==> config.mk <==
export PLATFORM = ihp-sg13g2
export DESIGN_NAME = dizy_inv_core
export DESIGN_NICKNAME = d
export VERILOG_FILES = /design/src/rtl/dizy_inv_core_pkg.sv /design/src/rtl/dizy_inv_core_inv_round.sv /design/src/rtl/dizy_inv_core.sv
export SDC_FILE = /design/constraint.sdc
export NUM_CORES = 1
export LEC_CHECK = 0
export ABC_AREA = 1
export BUFFER_PORTS_ARGS = -buffer_cell sg13g2_buf_2
export CAP_MARGIN = 20
export CELL_PAD_IN_SITES_DETAIL_PLACEMENT = 0
export CELL_PAD_IN_SITES_GLOBAL_PLACEMENT = 2
export CORE_UTILIZATION = 35
export CTS_BUF_LIST = sg13g2_buf_8
export DETAILED_ROUTE_END_ITERATION = 10
export PLACE_DENSITY_LB_ADDON = 0.05
export SLEW_MARGIN = 20
export SYNTH_ARGS = -nofsm -noshare
export SYNTH_HDL_FRONTEND = slang
export SYNTH_SLANG_ARGS = --single-unit
==> constraint.sdc <==
create_clock -name clk -period 2.5 [get_ports clk]
set_input_delay 0.125 -clock clk [delete_from_list [all_inputs] [get_ports clk]]
set_output_delay 0.125 -clock clk [all_outputs]
set_load 0.005 [all_outputs]
==> src/rtl/dizy_inv_core_pkg.sv <==
// dizy_inv_core_pkg
//   Shared definitions for the DIZY forward/inverse round datapaths:
//   default geometry, round-constant schedule, 5-bit S-box pair and the
//   controller state encoding.
//   Layout assumptions:
//     - state is split into 5-bit S-box groups (group g = bits [5g+4:5g])
//     - the bit permutation works on PERM_SIZE-bit groups and sends bit i
//       of a group to bit (i*PERM_STRIDE) mod PERM_SIZE, so PERM_SIZE must
//       be coprime with PERM_STRIDE
//     - group mixing is y[g] = x[g] ^ x[g-1] over 5-bit groups (y[0] = x[0])
package dizy_inv_core_pkg;

  localparam int DIZY_SIZE_STATE = 40;
  localparam int DIZY_PERM_SIZE  = 10;
  localparam int DIZY_N_ROUNDS   = 8;
  localparam int PERM_STRIDE     = 3;

  typedef enum logic [1:0] {
    ST_IDLE = 2'd0,
    ST_RUN  = 2'd1,
    ST_DONE = 2'd2
  } dizy_state_e;

  // Round-constant schedule; rounds beyond 15 would alias, so the
  // engine supports at most 16 rounds.
  function automatic logic [3:0] dizy_rc(input logic [3:0] r);
    logic [3:0] rc;
    case (r)
      4'd0:    rc = 4'h1;
      4'd1:    rc = 4'h3;
      4'd2:    rc = 4'h7;
      4'd3:    rc = 4'hf;
      4'd4:    rc = 4'he;
      4'd5:    rc = 4'hd;
      4'd6:    rc = 4'hb;
      4'd7:    rc = 4'h6;
      4'd8:    rc = 4'hc;
      4'd9:    rc = 4'h9;
      4'd10:   rc = 4'h2;
      4'd11:   rc = 4'h5;
      4'd12:   rc = 4'ha;
      4'd13:   rc = 4'h4;
      4'd14:   rc = 4'h8;
      default: rc = 4'h0;
    endcase
    return rc;
  endfunction

  // Forward S-box: s = 7*x + 3 mod 32 (7 is odd, so this is a bijection).
  function automatic logic [4:0] dizy_sbox5(input logic [4:0] x);
    return (x * 5'd7) + 5'd3;
  endfunction

  // Inverse S-box: x = 23*(s - 3) mod 32, since 7*23 = 161 = 1 mod 32.
  function automatic logic [4:0] dizy_inv_sbox5(input logic [4:0] s);
    return (s - 5'd3) * 5'd23;
  endfunction

endpackage

==> src/rtl/dizy_inv_core_inv_round.sv <==
// dizy_inv_core_inv_round
//   One combinational inverse DIZY round:
//     state_out = inv_sbox(inv_perm(inv_mix_groups(state_in))) ^ RC
//   i.e. the forward round mix(perm(sbox(x ^ RC))) undone in reverse order.
// Ports:
//   rc        in   4           round constant, replicated as {1'b0, rc} per 5-bit group
//   state_in  in   SIZE_STATE  state after the forward round
//   state_out out  SIZE_STATE  state before the forward round
module dizy_inv_core_inv_round
  import dizy_inv_core_pkg::*;
#(
  parameter int SIZE_STATE = DIZY_SIZE_STATE,
  parameter int PERM_SIZE  = DIZY_PERM_SIZE
) (
  input  logic [3:0]            rc,
  input  logic [SIZE_STATE-1:0] state_in,
  output logic [SIZE_STATE-1:0] state_out
);

  localparam int N_GRP  = SIZE_STATE / 5;
  localparam int N_PGRP = SIZE_STATE / PERM_SIZE;

  logic [SIZE_STATE-1:0] unmixed;
  logic [SIZE_STATE-1:0] unpermed;
  logic [SIZE_STATE-1:0] unsboxed;
  logic [4:0]            mix_acc;

  // inv_mix_groups: forward is y[g] = x[g] ^ x[g-1], so x[g] is the
  // running XOR of y[0..g].
  always_comb begin
    mix_acc = '0;
    unmixed = '0;
    for (int g = 0; g < N_GRP; g++) begin
      mix_acc = mix_acc ^ state_in[g*5 +: 5];
      unmixed[g*5 +: 5] = mix_acc;
    end
  end

  // inv_perm: forward moved bit i to bit (i*PERM_STRIDE) mod PERM_SIZE.
  for (genvar p = 0; p < N_PGRP; p++) begin : g_inv_perm
    for (genvar i = 0; i < PERM_SIZE; i++) begin : g_bit
      assign unpermed[p*PERM_SIZE + i] =
        unmixed[p*PERM_SIZE + ((i * PERM_STRIDE) % PERM_SIZE)];
    end
  end

  for (genvar g = 0; g < N_GRP; g++) begin : g_inv_sbox
    assign unsboxed[g*5 +: 5] = dizy_inv_sbox5(unpermed[g*5 +: 5]);
  end

  assign state_out = unsboxed ^ {N_GRP{{1'b0, rc}}};

endmodule

==> src/rtl/dizy_inv_core.sv <==
// dizy_inv_core
//   Iterative DIZY inverse-permutation engine. Accepts a state word, undoes
//   N_ROUNDS forward rounds (round N_ROUNDS-1 first, round 0 last) and
//   presents the recovered state until the consumer takes it.
//   Optional build macro DIZY_INV_UNROLL2_EN: two inverse rounds per clock
//   (N_ROUNDS must then be even); results are identical to the default build.
// Ports:
//   clk        in   1           rising-edge clock
//   rst        in   1           synchronous active-high reset
//   in_valid   in   1           in_data is valid
//   in_ready   out  1           core is idle and can accept a state
//   in_data    in   SIZE_STATE  ciphertext-side state
//   out_valid  out  1           out_data holds a finished result
//   out_ready  in   1           consumer accepts the result
//   out_data   out  SIZE_STATE  recovered state (registered)
//   busy       out  1           inverse rounds in progress
//
// state | meaning
// IDLE  | waiting for a block, in_ready=1
// RUN   | applying inverse rounds, busy=1
// DONE  | result held on out_data, out_valid=1 until out_ready
module dizy_inv_core
  import dizy_inv_core_pkg::*;
#(
  parameter int SIZE_STATE = DIZY_SIZE_STATE,
  parameter int PERM_SIZE  = DIZY_PERM_SIZE,
  parameter int N_ROUNDS   = DIZY_N_ROUNDS
) (
  input  logic                  clk,
  input  logic                  rst,
  input  logic                  in_valid,
  output logic                  in_ready,
  input  logic [SIZE_STATE-1:0] in_data,
  output logic                  out_valid,
  input  logic                  out_ready,
  output logic [SIZE_STATE-1:0] out_data,
  output logic                  busy
);

  // A single-round build still needs a 1-bit counter.
  localparam int CNT_W = (N_ROUNDS > 1) ? $clog2(N_ROUNDS) : 1;

  dizy_state_e           state_cur;
  dizy_state_e           state_nxt;
  logic [SIZE_STATE-1:0] state_q;
  logic [SIZE_STATE-1:0] round_out;
  logic [CNT_W-1:0]      rnd_q;
  logic [3:0]            rc_hi;
  logic                  last_round;

  assign rc_hi = dizy_rc(4'(rnd_q));

`ifdef DIZY_INV_UNROLL2_EN
  localparam int RND_STEP = 2;

  logic [SIZE_STATE-1:0] mid_state;
  logic [CNT_W-1:0]      rnd_lo;
  logic [3:0]            rc_lo;

  if ((N_ROUNDS % 2) != 0) begin : g_odd_rounds
    $error("dizy_inv_core: two rounds per cycle needs an even N_ROUNDS");
  end

  assign rnd_lo = rnd_q - 1'b1;
  assign rc_lo  = dizy_rc(4'(rnd_lo));

  dizy_inv_core_inv_round #(
    .SIZE_STATE (SIZE_STATE),
    .PERM_SIZE  (PERM_SIZE)
  ) u_inv_round_hi (
    .rc        (rc_hi),
    .state_in  (state_q),
    .state_out (mid_state)
  );

  dizy_inv_core_inv_round #(
    .SIZE_STATE (SIZE_STATE),
    .PERM_SIZE  (PERM_SIZE)
  ) u_inv_round_lo (
    .rc        (rc_lo),
    .state_in  (mid_state),
    .state_out (round_out)
  );

  // Counter visits N-1, N-3, ..., 1; the pair ending in round 0 is last.
  assign last_round = (rnd_q == CNT_W'(1));
`else
  localparam int RND_STEP = 1;

  dizy_inv_core_inv_round #(
    .SIZE_STATE (SIZE_STATE),
    .PERM_SIZE  (PERM_SIZE)
  ) u_inv_round (
    .rc        (rc_hi),
    .state_in  (state_q),
    .state_out (round_out)
  );

  assign last_round = (rnd_q == '0);
`endif

  always_ff @(posedge clk) begin
    if (rst) begin
      state_cur <= ST_IDLE;
    end else begin
      state_cur <= state_nxt;
    end
  end

  always_comb begin
    state_nxt = state_cur;
    case (state_cur)
      ST_IDLE: if (in_valid)   state_nxt = ST_RUN;
      ST_RUN:  if (last_round) state_nxt = ST_DONE;
      ST_DONE: if (out_ready)  state_nxt = ST_IDLE;
      default:                 state_nxt = ST_IDLE;
    endcase
  end

  always_comb begin
    in_ready  = 1'b0;
    busy      = 1'b0;
    out_valid = 1'b0;
    case (state_cur)
      ST_IDLE: in_ready  = 1'b1;
      ST_RUN:  busy      = 1'b1;
      ST_DONE: out_valid = 1'b1;
      default: in_ready  = 1'b0;
    endcase
  end

  // The working register doubles as the output register; it only loads
  // from in_data in IDLE, so inputs during RUN/DONE are dropped.
  always_ff @(posedge clk) begin
    if (rst) begin
      state_q <= '0;
      rnd_q   <= '0;
    end else begin
      case (state_cur)
        ST_IDLE: begin
          if (in_valid) begin
            state_q <= in_data;
            rnd_q   <= CNT_W'(N_ROUNDS - 1);
          end
        end
        ST_RUN: begin
          state_q <= round_out;
          rnd_q   <= rnd_q - CNT_W'(RND_STEP);
        end
        default: begin
          state_q <= state_q;
          rnd_q   <= rnd_q;
        end
      endcase
    end
  end

  assign out_data = state_q;

endmodule

==> results of run 1 <==
[registers in the layout, indices dropped and copies added, names as in the netlist]
signal,count
rnd_q,3
out_data,40
rc_hi,4
state_cur,2
[worst max-delay path by stage]
stage	startpoint	to	cells past startpoint
floorplan	out_data[1]	out_data[39]	20
global placement	out_data[2]	out_data[39]	13
detailed placement	out_data[2]	out_data[39]	13
CTS	out_data[2]	out_data[39]	13
global route	out_data[2]	out_data[39]	14
finish	out_data[1]	out_data[34]	19
[metal layers]
layer / vias to the layer above / share of wire / GRT usage
Metal1: 2131 / - / -
Metal4: 0 / 0.0069 / 0
Metal3: 39 / 0.50 / 0.144
Metal2: 1737 / 0.50 / 0.182
Metal5: - / 0 / 0
[metrics by stage]
| stage | util | power (uW) | area [um^2] | worst slack [ns] | std cells |
|---|---|---|---|---|---|
| finish | 0.428 | 3440 | 8520 | 0.315 | 710 |
| global route | 0.428 | 3720 | 8520 | 0.0269 | 710 |
| CTS | 0.427 | 3460 | 8510 | 0.217 | 708 |
| detailed placement | 0.414 | 2940 | 8260 | 0.239 | 692 |
| global placement | 0.414 | 2930 | 8260 | 0.240 | 692 |
| floorplan | - | 2510 | 7500 | 0.704 | 602 |
[synth_stat cells, drive strengths merged]
library cell and n:
dfrbpq 49, xor2 12, nor3 4, a21oi 65, nand2 117, nand3b 5, a22oi 3, or2 1
nor2b 3, a221oi 1, buf 27, a21o 20, nand2b 14, nand3 49, inv 54, o21ai 65
nor2 15, tiehi 1, nand4 1, xnor2 48
[power groups by stage]
stage          sequential [uW]  clock [uW]  combinational, uW
2_1_floorplan             1280           0               1230
3_3_place_gp              1340           0               1590
3_5_place_dp              1340           0               1600
4_1_cts                   1330         516               1610
5_1_grt                   1350         549               1820
6_report                  1330         500               1610
[kinds of logic after synthesis]
group,share of synthesized area
AOI/OAI and AO/OA,0.209
and+or+nand+nor,0.256
DFF,0.336
xor gates and xnor gates,0.122
other,0.00102
buffers and inverters,0.0761
[critical path: stages (launching register included)]
cell,delay (ns)
dfrbpq_1,0.28
xnor2_1,0.30
xor2_1,0.25
nand2b_2,0.09
nand3_1,0.09
nand2_2,0.11
nand2_2,0.06
nand2_2,0.10
nand2_2,0.06
nand2_2,0.11
nand2b_2,0.05
nand2_2,0.10
a21oi_2,0.09
nand2_1,0.06
nand2_1,0.05
nand2_1,0.06
nand2b_2,0.03
nand3_1,0.08
nand2_2,0.05
a21oi_2,0.05
[area by class of cell]
class | instances | share of cell area
clock buffer | 9 | 0.0249
clock inverter | 7 | 0.00447
inverter | 54 | 0.0351
multi-input combinational | 423 | 0.492
sequential | 49 | 0.282
tie | 49 | 0.0417
timing repair buffer | 119 | 0.120
==> results.py, run 1 <==
metrics = {
    "timing": {
        "fin_tns_setup_ns": 0,
        "finalCritPeriodShare": 0.874,
        "timing.hold.ws_ns": 0.115,
        "worst_pin_slew_ns": 0.295,
        "skew_ns": 0.00340,
        "drv_slew": 0,
        "fin_crit_ns": 2.19,
        "hold_viol": 0,
        "max_clock_freq_mhz": 458,
        "rsz0062_at_grt": "false",
        "drv_fanout": 0,
        "finalSetupViolCount": 0,
        "relSlewSlack": 0.882,
    },
    "cells_and_area": {
        "layout_common_cells": "buf_2, nand2_1, o21ai_1, a21oi_1, inv_1",
        "multiInputGateArea_um2": 4200,
        "syn_to_final_growth_pct": 19.2,
        "drive_gt1_frac": 0.199,
        "final_common_cell": "buf_2",
        "n_antenna_cell": 0,
        "nets": 749,
        "fillers": 1327,
        "final-seq-area_um2": 2400,
    },
    "hold_path": {
        "min_from": "rst",
        "hold_end": "out_data[21]",
        "hold_depth": 2,
        "min_path_type": "input pin to flop",
    },
    "grt": {
        "grt_pass1_vias": 4185,
        "antenna_found_initial": 0,
        "grt_overflow": 0,
        "grt_pass1_wl_mm": 28.3,
        "grt_use_total": 0.0809,
        "grt_max_degree": 9,
    },
    "logic_synthesis": {
        "netlist_area_um2": 7150,
        "yosysWarnings": 1,
        "synth-seq-cells": 49,
        "synth.avg_cell_area_um2": 12.9,
        "synth_cell_types": 26,
        "yosysTopAreaCell": "dfrbpq_1",
        "synthCells": 554,
        "synth_top_area_share": 0.336,
        "seq_area_frac_synth": 0.336,
        "yosys-top-cells-area": "dfrbpq_1, xnor2_1, nand2_1, o21ai_1, a21oi_1",
    },
    "setup_path": {
        "crit_type": "flop to flop",
        "r2r-start": "out_data[1]",
        "r2r-end": "out_data[34]",
        "crit_path_start_kind": "flop",
        "crit_path_end_kind": "flop",
        "worstPathArrival_ns": 2.25,
        "crit_fanout": 7,
        "crit_required_ns": 2.56,
        "rrSetupSlack_ns": 0.31,
        "worstRegToRegCells": 19,
    },
    "floorplanning": {
        "io-pin-count": 87,
        "die_w_um": 178,
        "dieArea_um2": 31700,
        "die_y_um": 178,
        "num_rows": 37,
        "start_util": 0.359,
        "nWellTaps": 0,
        "coreArea_um2": 19900,
    },
    "place": {
        "portBuffers": 86,
        "place.gp.congestion": 0.505,
        "dpl.hpwl_mm": 15.2,
    },
    "pwr": {
        "powerDensity_nw_per_um2": 404,
        "swShare": 0.371,
        "pwr-share-seq": 0.386,
        "leakage_uw": 0.739,
        "vdd_ir_drop_max_uv": 5940,
        "p_switching_uw": 1280,
        "clkPwrFrac": 0.145,
        "combPwrFrac": 0.469,
        "power.internal_uw": 2170,
    },
    "detailed_routing": {
        "drc": 0,
        "wl_mm": 18.4,
        "drt_first_pass_iters": 4,
        "wl_metal3_mm": 9.11,
        "antenna_left": 0,
        "wl_per_cell_um": 25.9,
        "drt-metal2-wl_mm": 9.12,
        "wl_metal4_um": 126,
        "num_vias": 3907,
        "drt-vias-per-instance": 5.50,
        "drt_iter0_markers": 161,
    },
    "cts": {
        "tritoncts": "built",
        "cts_sinks": 49,
        "insertion_delay_ns": 0.18,
        "clockBufferDepth": 2,
        "cts-buffers-inserted": 9,
        "cts.clk_slew.worst_paths_ns": 0.03,
        "cts_hold_buf": 0,
        "cts-root-buf": "buf_8",
        "ctsHtreeMaxLevel": 3,
        "cts_setup_buffers": 0,
        "postCtsResizedCells": 0,
    },
    "run_status": {
        "status": "completed",
    },
    "flow_run": {
        "cap_violations": 0,
    },
}
Power figures use the tool's default switching activity.
==> run 2, diff against run 1 <==
--- a/config.mk
+++ b/config.mk
@@ -11,7 +11,7 @@
 export CELL_PAD_IN_SITES_DETAIL_PLACEMENT = 0
 export CELL_PAD_IN_SITES_GLOBAL_PLACEMENT = 2
 export CORE_UTILIZATION = 35
-export CTS_BUF_LIST = sg13g2_buf_8
+export CTS_BUF_LIST = sg13g2_buf_2
 export DETAILED_ROUTE_END_ITERATION = 10
 export PLACE_DENSITY_LB_ADDON = 0.05
 export SLEW_MARGIN = 20
==> results.py, run 2 (synthesis results as in run 1) <==
metrics = {
    "grt": {
        "grt_pass1_vias": 4188,
        "grt_max_degree": 9,
        "antenna_found_initial": 0,
        "grt_use_total": 0.0810,
        "grt_pass1_wl_mm": 28.4,
        "grt_overflow": 0,
    },
    "timing": {
        "max_clock_freq_mhz": 451,
        "finalCritPeriodShare": 0.887,
        "drv_fanout": 0,
        "fin_crit_ns": 2.22,
        "drv_slew": 0,
        "hold_viol": 0,
        "fin_tns_setup_ns": 0,
        "skew_ns": 0.0162,
        "worst_pin_slew_ns": 0.291,
        "rsz0062_at_grt": "false",
        "finalSetupViolCount": 0,
        "relSlewSlack": 0.884,
    },
    "pwr": {
        "p_switching_uw": 1250,
        "leakage_uw": 0.738,
        "swShare": 0.388,
        "powerDensity_nw_per_um2": 379,
        "combPwrFrac": 0.505,
        "vdd_ir_drop_max_uv": 26800,
        "pwr-share-seq": 0.409,
        "total_power_uw": 3210,
        "clkPwrFrac": 0.086,
        "power.internal_uw": 1960,
    },
    "place": {
        "place.gp.congestion": 0.505,
        "portBuffers": 86,
        "dpl.hpwl_mm": 15.2,
        "dp_cells": 692,
    },
    "detailed_routing": {
        "wl_mm": 18.4,
        "drt_first_pass_iters": 4,
        "wl_per_cell_um": 25.7,
        "num_vias": 3904,
        "antenna_left": 0,
        "drt_iter0_markers": 170,
        "drt-vias-per-instance": 5.47,
        "drc": 0,
    },
    "floorplanning": {
        "nWellTaps": 0,
        "die_y_um": 178,
        "coreArea_um2": 19900,
        "die_w_um": 178,
        "dieArea_um2": 31700,
        "start_util": 0.359,
        "io-pin-count": 87,
        "num_rows": 37,
    },
    "setup_path": {
        "crit_required_ns": 2.66,
        "startpoint": "out_data[2]",
        "rrSetupSlack_ns": 0.28,
        "crit_fanout": 4,
        "crit_path_start_kind": "flop",
        "r2r-end": "out_data[39]",
        "worstRegToRegCells": 14,
        "crit_path_end_kind": "flop",
        "worstPathArrival_ns": 2.38,
        "crit_type": "flop to flop",
        "crit_end": "out_data[39]",
        "r2r-start": "out_data[2]",
    },
    "cells_and_area": {
        "n_antenna_cell": 0,
        "largest_register_ffs": 40,
        "nets": 753,
        "drive_gt1_frac": 0.197,
        "fillers": 1338,
        "stdcell_count": 714,
        "final_common_cell": "buf_2",
        "layout_common_cells": "buf_2, nand2_1, o21ai_1, a21oi_1, inv_1",
        "syn_to_final_growth_pct": 18.3,
    },
    "cts": {
        "insertion_delay_ns": 0.29,
        "ctsHtreeMaxLevel": 3,
        "cts_sinks": 49,
        "clockBufferDepth": 2,
        "cts-root-buf": "buf_2",
        "cts-buffers-inserted": 9,
        "cts.clk_slew.worst_paths_ns": 0.09,
        "tritoncts": "built",
    },
    "hold_path": {
        "hold_depth": 4,
        "min_path_type": "input pin to flop",
    },
    "flow_run": {
        "cap_violations": 0,
    },
    "run_status": {
        "status": "completed",
    },
}
[run 2: cell types whose count changed in the layout (fill, tap and decap cells not counted)]
cell and delta:
dlygate4sd3_1 +4, buf_2 +9, buf_8 -9
[run 2: what timing repair did]
action	in CTS	in global routing
setup buffers	0	2
endpoints found under the setup margin	0	1
hold buffers	2	2
endpoints found under the hold margin	3	2
resized for setup	0	0
[run 2: metrics by stage]
| stage | hold WS, ns | instance area (um^2) | setup slack [ns] | utilization |
|---|---|---|---|---|
| floorplan | 0.239 | 7500 | 0.704 | - |
| global placement | 0.305 | 8260 | 0.240 | 0.414 |
| detailed placement | 0.307 | 8260 | 0.239 | 0.414 |
| CTS | 0.0284 | 8410 | 0.200 | 0.422 |
| global route | 0.00404 | 8460 | 0.00252 | 0.424 |
| finish | 0.0519 | 8460 | 0.283 | 0.424 |
[run 2: power by group through the flow]
stage / registers [uW] / logic, uW / clock network, uW
final: 1310 / 1620 / 275
after global routing: 1330 / 1830 / 324
after CTS: 1320 / 1610 / 293
after detailed placement: 1340 / 1600 / 0
after global placement: 1340 / 1590 / 0
after floorplan: 1280 / 1230 / 0
[run 2: area by class of cell]
| cell class | instances | area (um^2) | share of cell area |
|---|---|---|---|
| multi-input combinational | 423 | 4200 | 0.496 |
| sequential | 49 | 2400 | 0.284 |
| timing repair buffer | 123 | 1090 | 0.128 |
| tie | 49 | 356 | 0.0420 |
| inverter | 54 | 299 | 0.0354 |
| clock buffer | 9 | 81.6 | 0.00965 |
| clock inverter | 7 | 38.1 | 0.00450 |
[run 2: worst min-delay path by stage]
| stage | start | to | slack, ns |
|---|---|---|---|
| 2_1_floorplan | in_valid | state_cur[0] | 0.24 |
| 5_1_grt | in_data[12] | out_data[12] | 0.004 |
| 4_1_cts | in_data[1] | out_data[1] | 0.03 |
| 3_5_place_dp | rst | out_data[21] | 0.31 |
| 6_report | out_ready | state_cur[1] | 0.05 |
| 3_3_place_gp | rst | out_data[21] | 0.30 |
[run 2: critical path, stage by stage (launching register included)]
cell,delay [ns]
dfrbpq_1,0.28
xnor2_1,0.22
xnor2_1,0.22
xor2_1,0.22
xnor2_1,0.22
xnor2_1,0.19
xnor2_1,0.13
buf_2,0.11
xnor2_1,0.11
nand3_1,0.13
nand2_1,0.06
nand2_1,0.05
nand3_1,0.05
nand2_2,0.06
a21oi_2,0.05
[run 2: layer usage]
| metal | up-vias | routed length (um) | track usage |
|---|---|---|---|
| Metal1 | 2136 | - | - |
| Metal2 | 1720 | 9130 | 0.186 |
| Metal5 | - | 0 | 0 |
| Metal3 | 48 | 9030 | 0.142 |
| Metal4 | 0 | 213 | 0 |
==> run 3, diff against run 2 <==
==> constraint.sdc (replaced) <==
create_clock -name clk -period 2.5 [get_ports clk]
set_input_delay 0.125 -clock clk [delete_from_list [all_inputs] [get_ports clk]]
set_output_delay 0.125 -clock clk [all_outputs]
set_load 0.1 [all_outputs]
==> results.py, run 3 (synthesis results as in run 1) <==
metrics = {
    "timing": {
        "finalCritPeriodShare": 0.874,
        "drv_slew": 0,
        "hold_viol": 0,
        "finalSetupViolCount": 0,
        "skew_ns": 0.0160,
        "fin_crit_ns": 2.18,
        "fin_tns_setup_ns": 0,
        "worst_slack_ns": 0.315,
        "max_clock_freq_mhz": 458,
        "relSlewSlack": 0.892,
        "timing.hold.ws_ns": 0.0442,
        "rsz0062_at_grt": "false",
        "worst_pin_slew_ns": 0.271,
        "drv_fanout": 0,
    },
    "cts": {
        "cts.clk_slew.worst_paths_ns": 0.09,
        "insertion_delay_ns": 0.29,
        "cts-root-buf": "buf_2",
        "tritoncts": "built",
        "cts_sinks": 49,
        "cts-buffers-inserted": 9,
        "clockBufferDepth": 2,
        "ctsHtreeMaxLevel": 3,
    },
    "setup_path": {
        "worstPathArrival_ns": 2.36,
        "crit_fanout": 4,
        "crit_path_end_kind": "flop",
        "rrSetupSlack_ns": 0.32,
        "crit_type": "flop to flop",
        "r2r-start": "out_data[2]",
        "r2r-end": "out_data[39]",
        "startpoint": "out_data[2]",
        "crit_path_start_kind": "flop",
        "worstRegToRegCells": 13,
        "crit_end": "out_data[39]",
        "crit_required_ns": 2.67,
    },
    "detailed_routing": {
        "wl_metal3_mm": 9.17,
        "antenna_left": 0,
        "drt-vias-per-instance": 5.62,
        "drc": 0,
        "wl_metal4_um": 347,
        "num_vias": 4014,
        "drt-metal2-wl_mm": 9.25,
        "drt_first_pass_iters": 4,
        "wl_per_cell_um": 26.3,
        "wl_mm": 18.8,
        "drt_iter0_markers": 209,
    },
    "place": {
        "dpl.hpwl_mm": 15.4,
        "place.gp.congestion": 0.517,
        "dp_slack_ns": 0.246,
        "portBuffers": 86,
    },
    "floorplanning": {
        "coreArea_um2": 19900,
        "num_rows": 37,
        "nWellTaps": 0,
        "io-pin-count": 87,
        "die_w_um": 178,
        "dieArea_um2": 31700,
        "die_y_um": 178,
        "start_util": 0.359,
    },
    "pwr": {
        "powerDensity_nw_per_um2": 418,
        "leakage_uw": 0.736,
        "vdd_ir_drop_max_uv": 8480,
    },
    "grt": {
        "grt_pass1_vias": 4145,
        "grt_use_total": 0.0816,
        "grt_pass1_wl_mm": 28.7,
        "grt_overflow": 0,
        "grt_max_degree": 9,
        "antenna_found_initial": 0,
    },
    "cells_and_area": {
        "n_antenna_cell": 0,
        "finalCoreUtilization": 0.424,
        "drive_gt1_frac": 0.200,
        "fillers": 1347,
        "largest_register_ffs": 40,
        "final_common_cell": "buf_2",
        "layout_common_cells": "buf_2, nand2_1, o21ai_1, a21oi_1, inv_1",
        "syn_to_final_growth_pct": 18.1,
        "nets": 753,
    },
    "flow_run": {
        "cap_violations": 0,
    },
    "run_status": {
        "status": "completed",
    },
    "hold_path": {
        "min_path_type": "input pin to flop",
    },
}
-- run 3: cell type report --
class	count	area [um^2]	share of cell area
multi-input cells	423	4200	0.497
flip-flops and latches	49	2400	0.284
repair buffers	123	1070	0.127
tie cells	49	356	0.0421
inverters	54	299	0.0355
clock buffers	9	81.6	0.00967
clock inverters	7	38.1	0.00451
-- run 3: through the flow --
stage	cells	area, um^2	total power [uW]
after floorplan	602	7500	2850
after global placement	693	8270	3280
after detailed placement	693	8270	3280
after CTS	709	8390	3550
after global routing	714	8440	3800
final	714	8440	3530
-- run 3: metal layers --
layer   up-vias  GRT usage  part of all wire
Metal1     2123          -                 -
Metal2     1826      0.187              0.49
Metal3       65      0.143              0.49
Metal4        0          0             0.018
Metal5        -          0                 0
-- run 3: critical path, cell delays in order (launching register included) --
cell and delay [ns]:
dfrbpq_1 0.27, xnor2_1 0.19, xnor2_1 0.21, xor2_1 0.22, xnor2_1 0.22, xnor2_1 0.18, xnor2_1 0.21, xnor2_1 0.15
nand3_1 0.14, nand2_1 0.06, nand2_1 0.05, nand3_1 0.05, nand2_2 0.06, a21oi_2 0.06
-- run 3: where the power goes --
part | internal, uW | switching, uW
Combinational | 678 | 1260
Sequential | 1200 | 117
Clock | 80.3 | 196
-- run 3: how the worst min path moves through the flow --
stage                           from            to  cells past startpoint
after floorplan             in_valid  state_cur[0]                      2
after global placement           rst      rnd_q[0]                      2
after detailed placement    in_valid  state_cur[0]                      3
after CTS                   in_valid  state_cur[0]                      3
after global routing      in_data[6]   out_data[6]                      3
final                     in_data[7]   out_data[7]                      3
-- run 3: what timing repair did --
item | 4_1_cts | 5_1_grt
hold buffers | 0 | 2
hold endpoints to repair | 0 | 2
setup buffers | 0 | 3
endpoints found under the setup margin | 0 | 1
resized for setup | 0 | 0
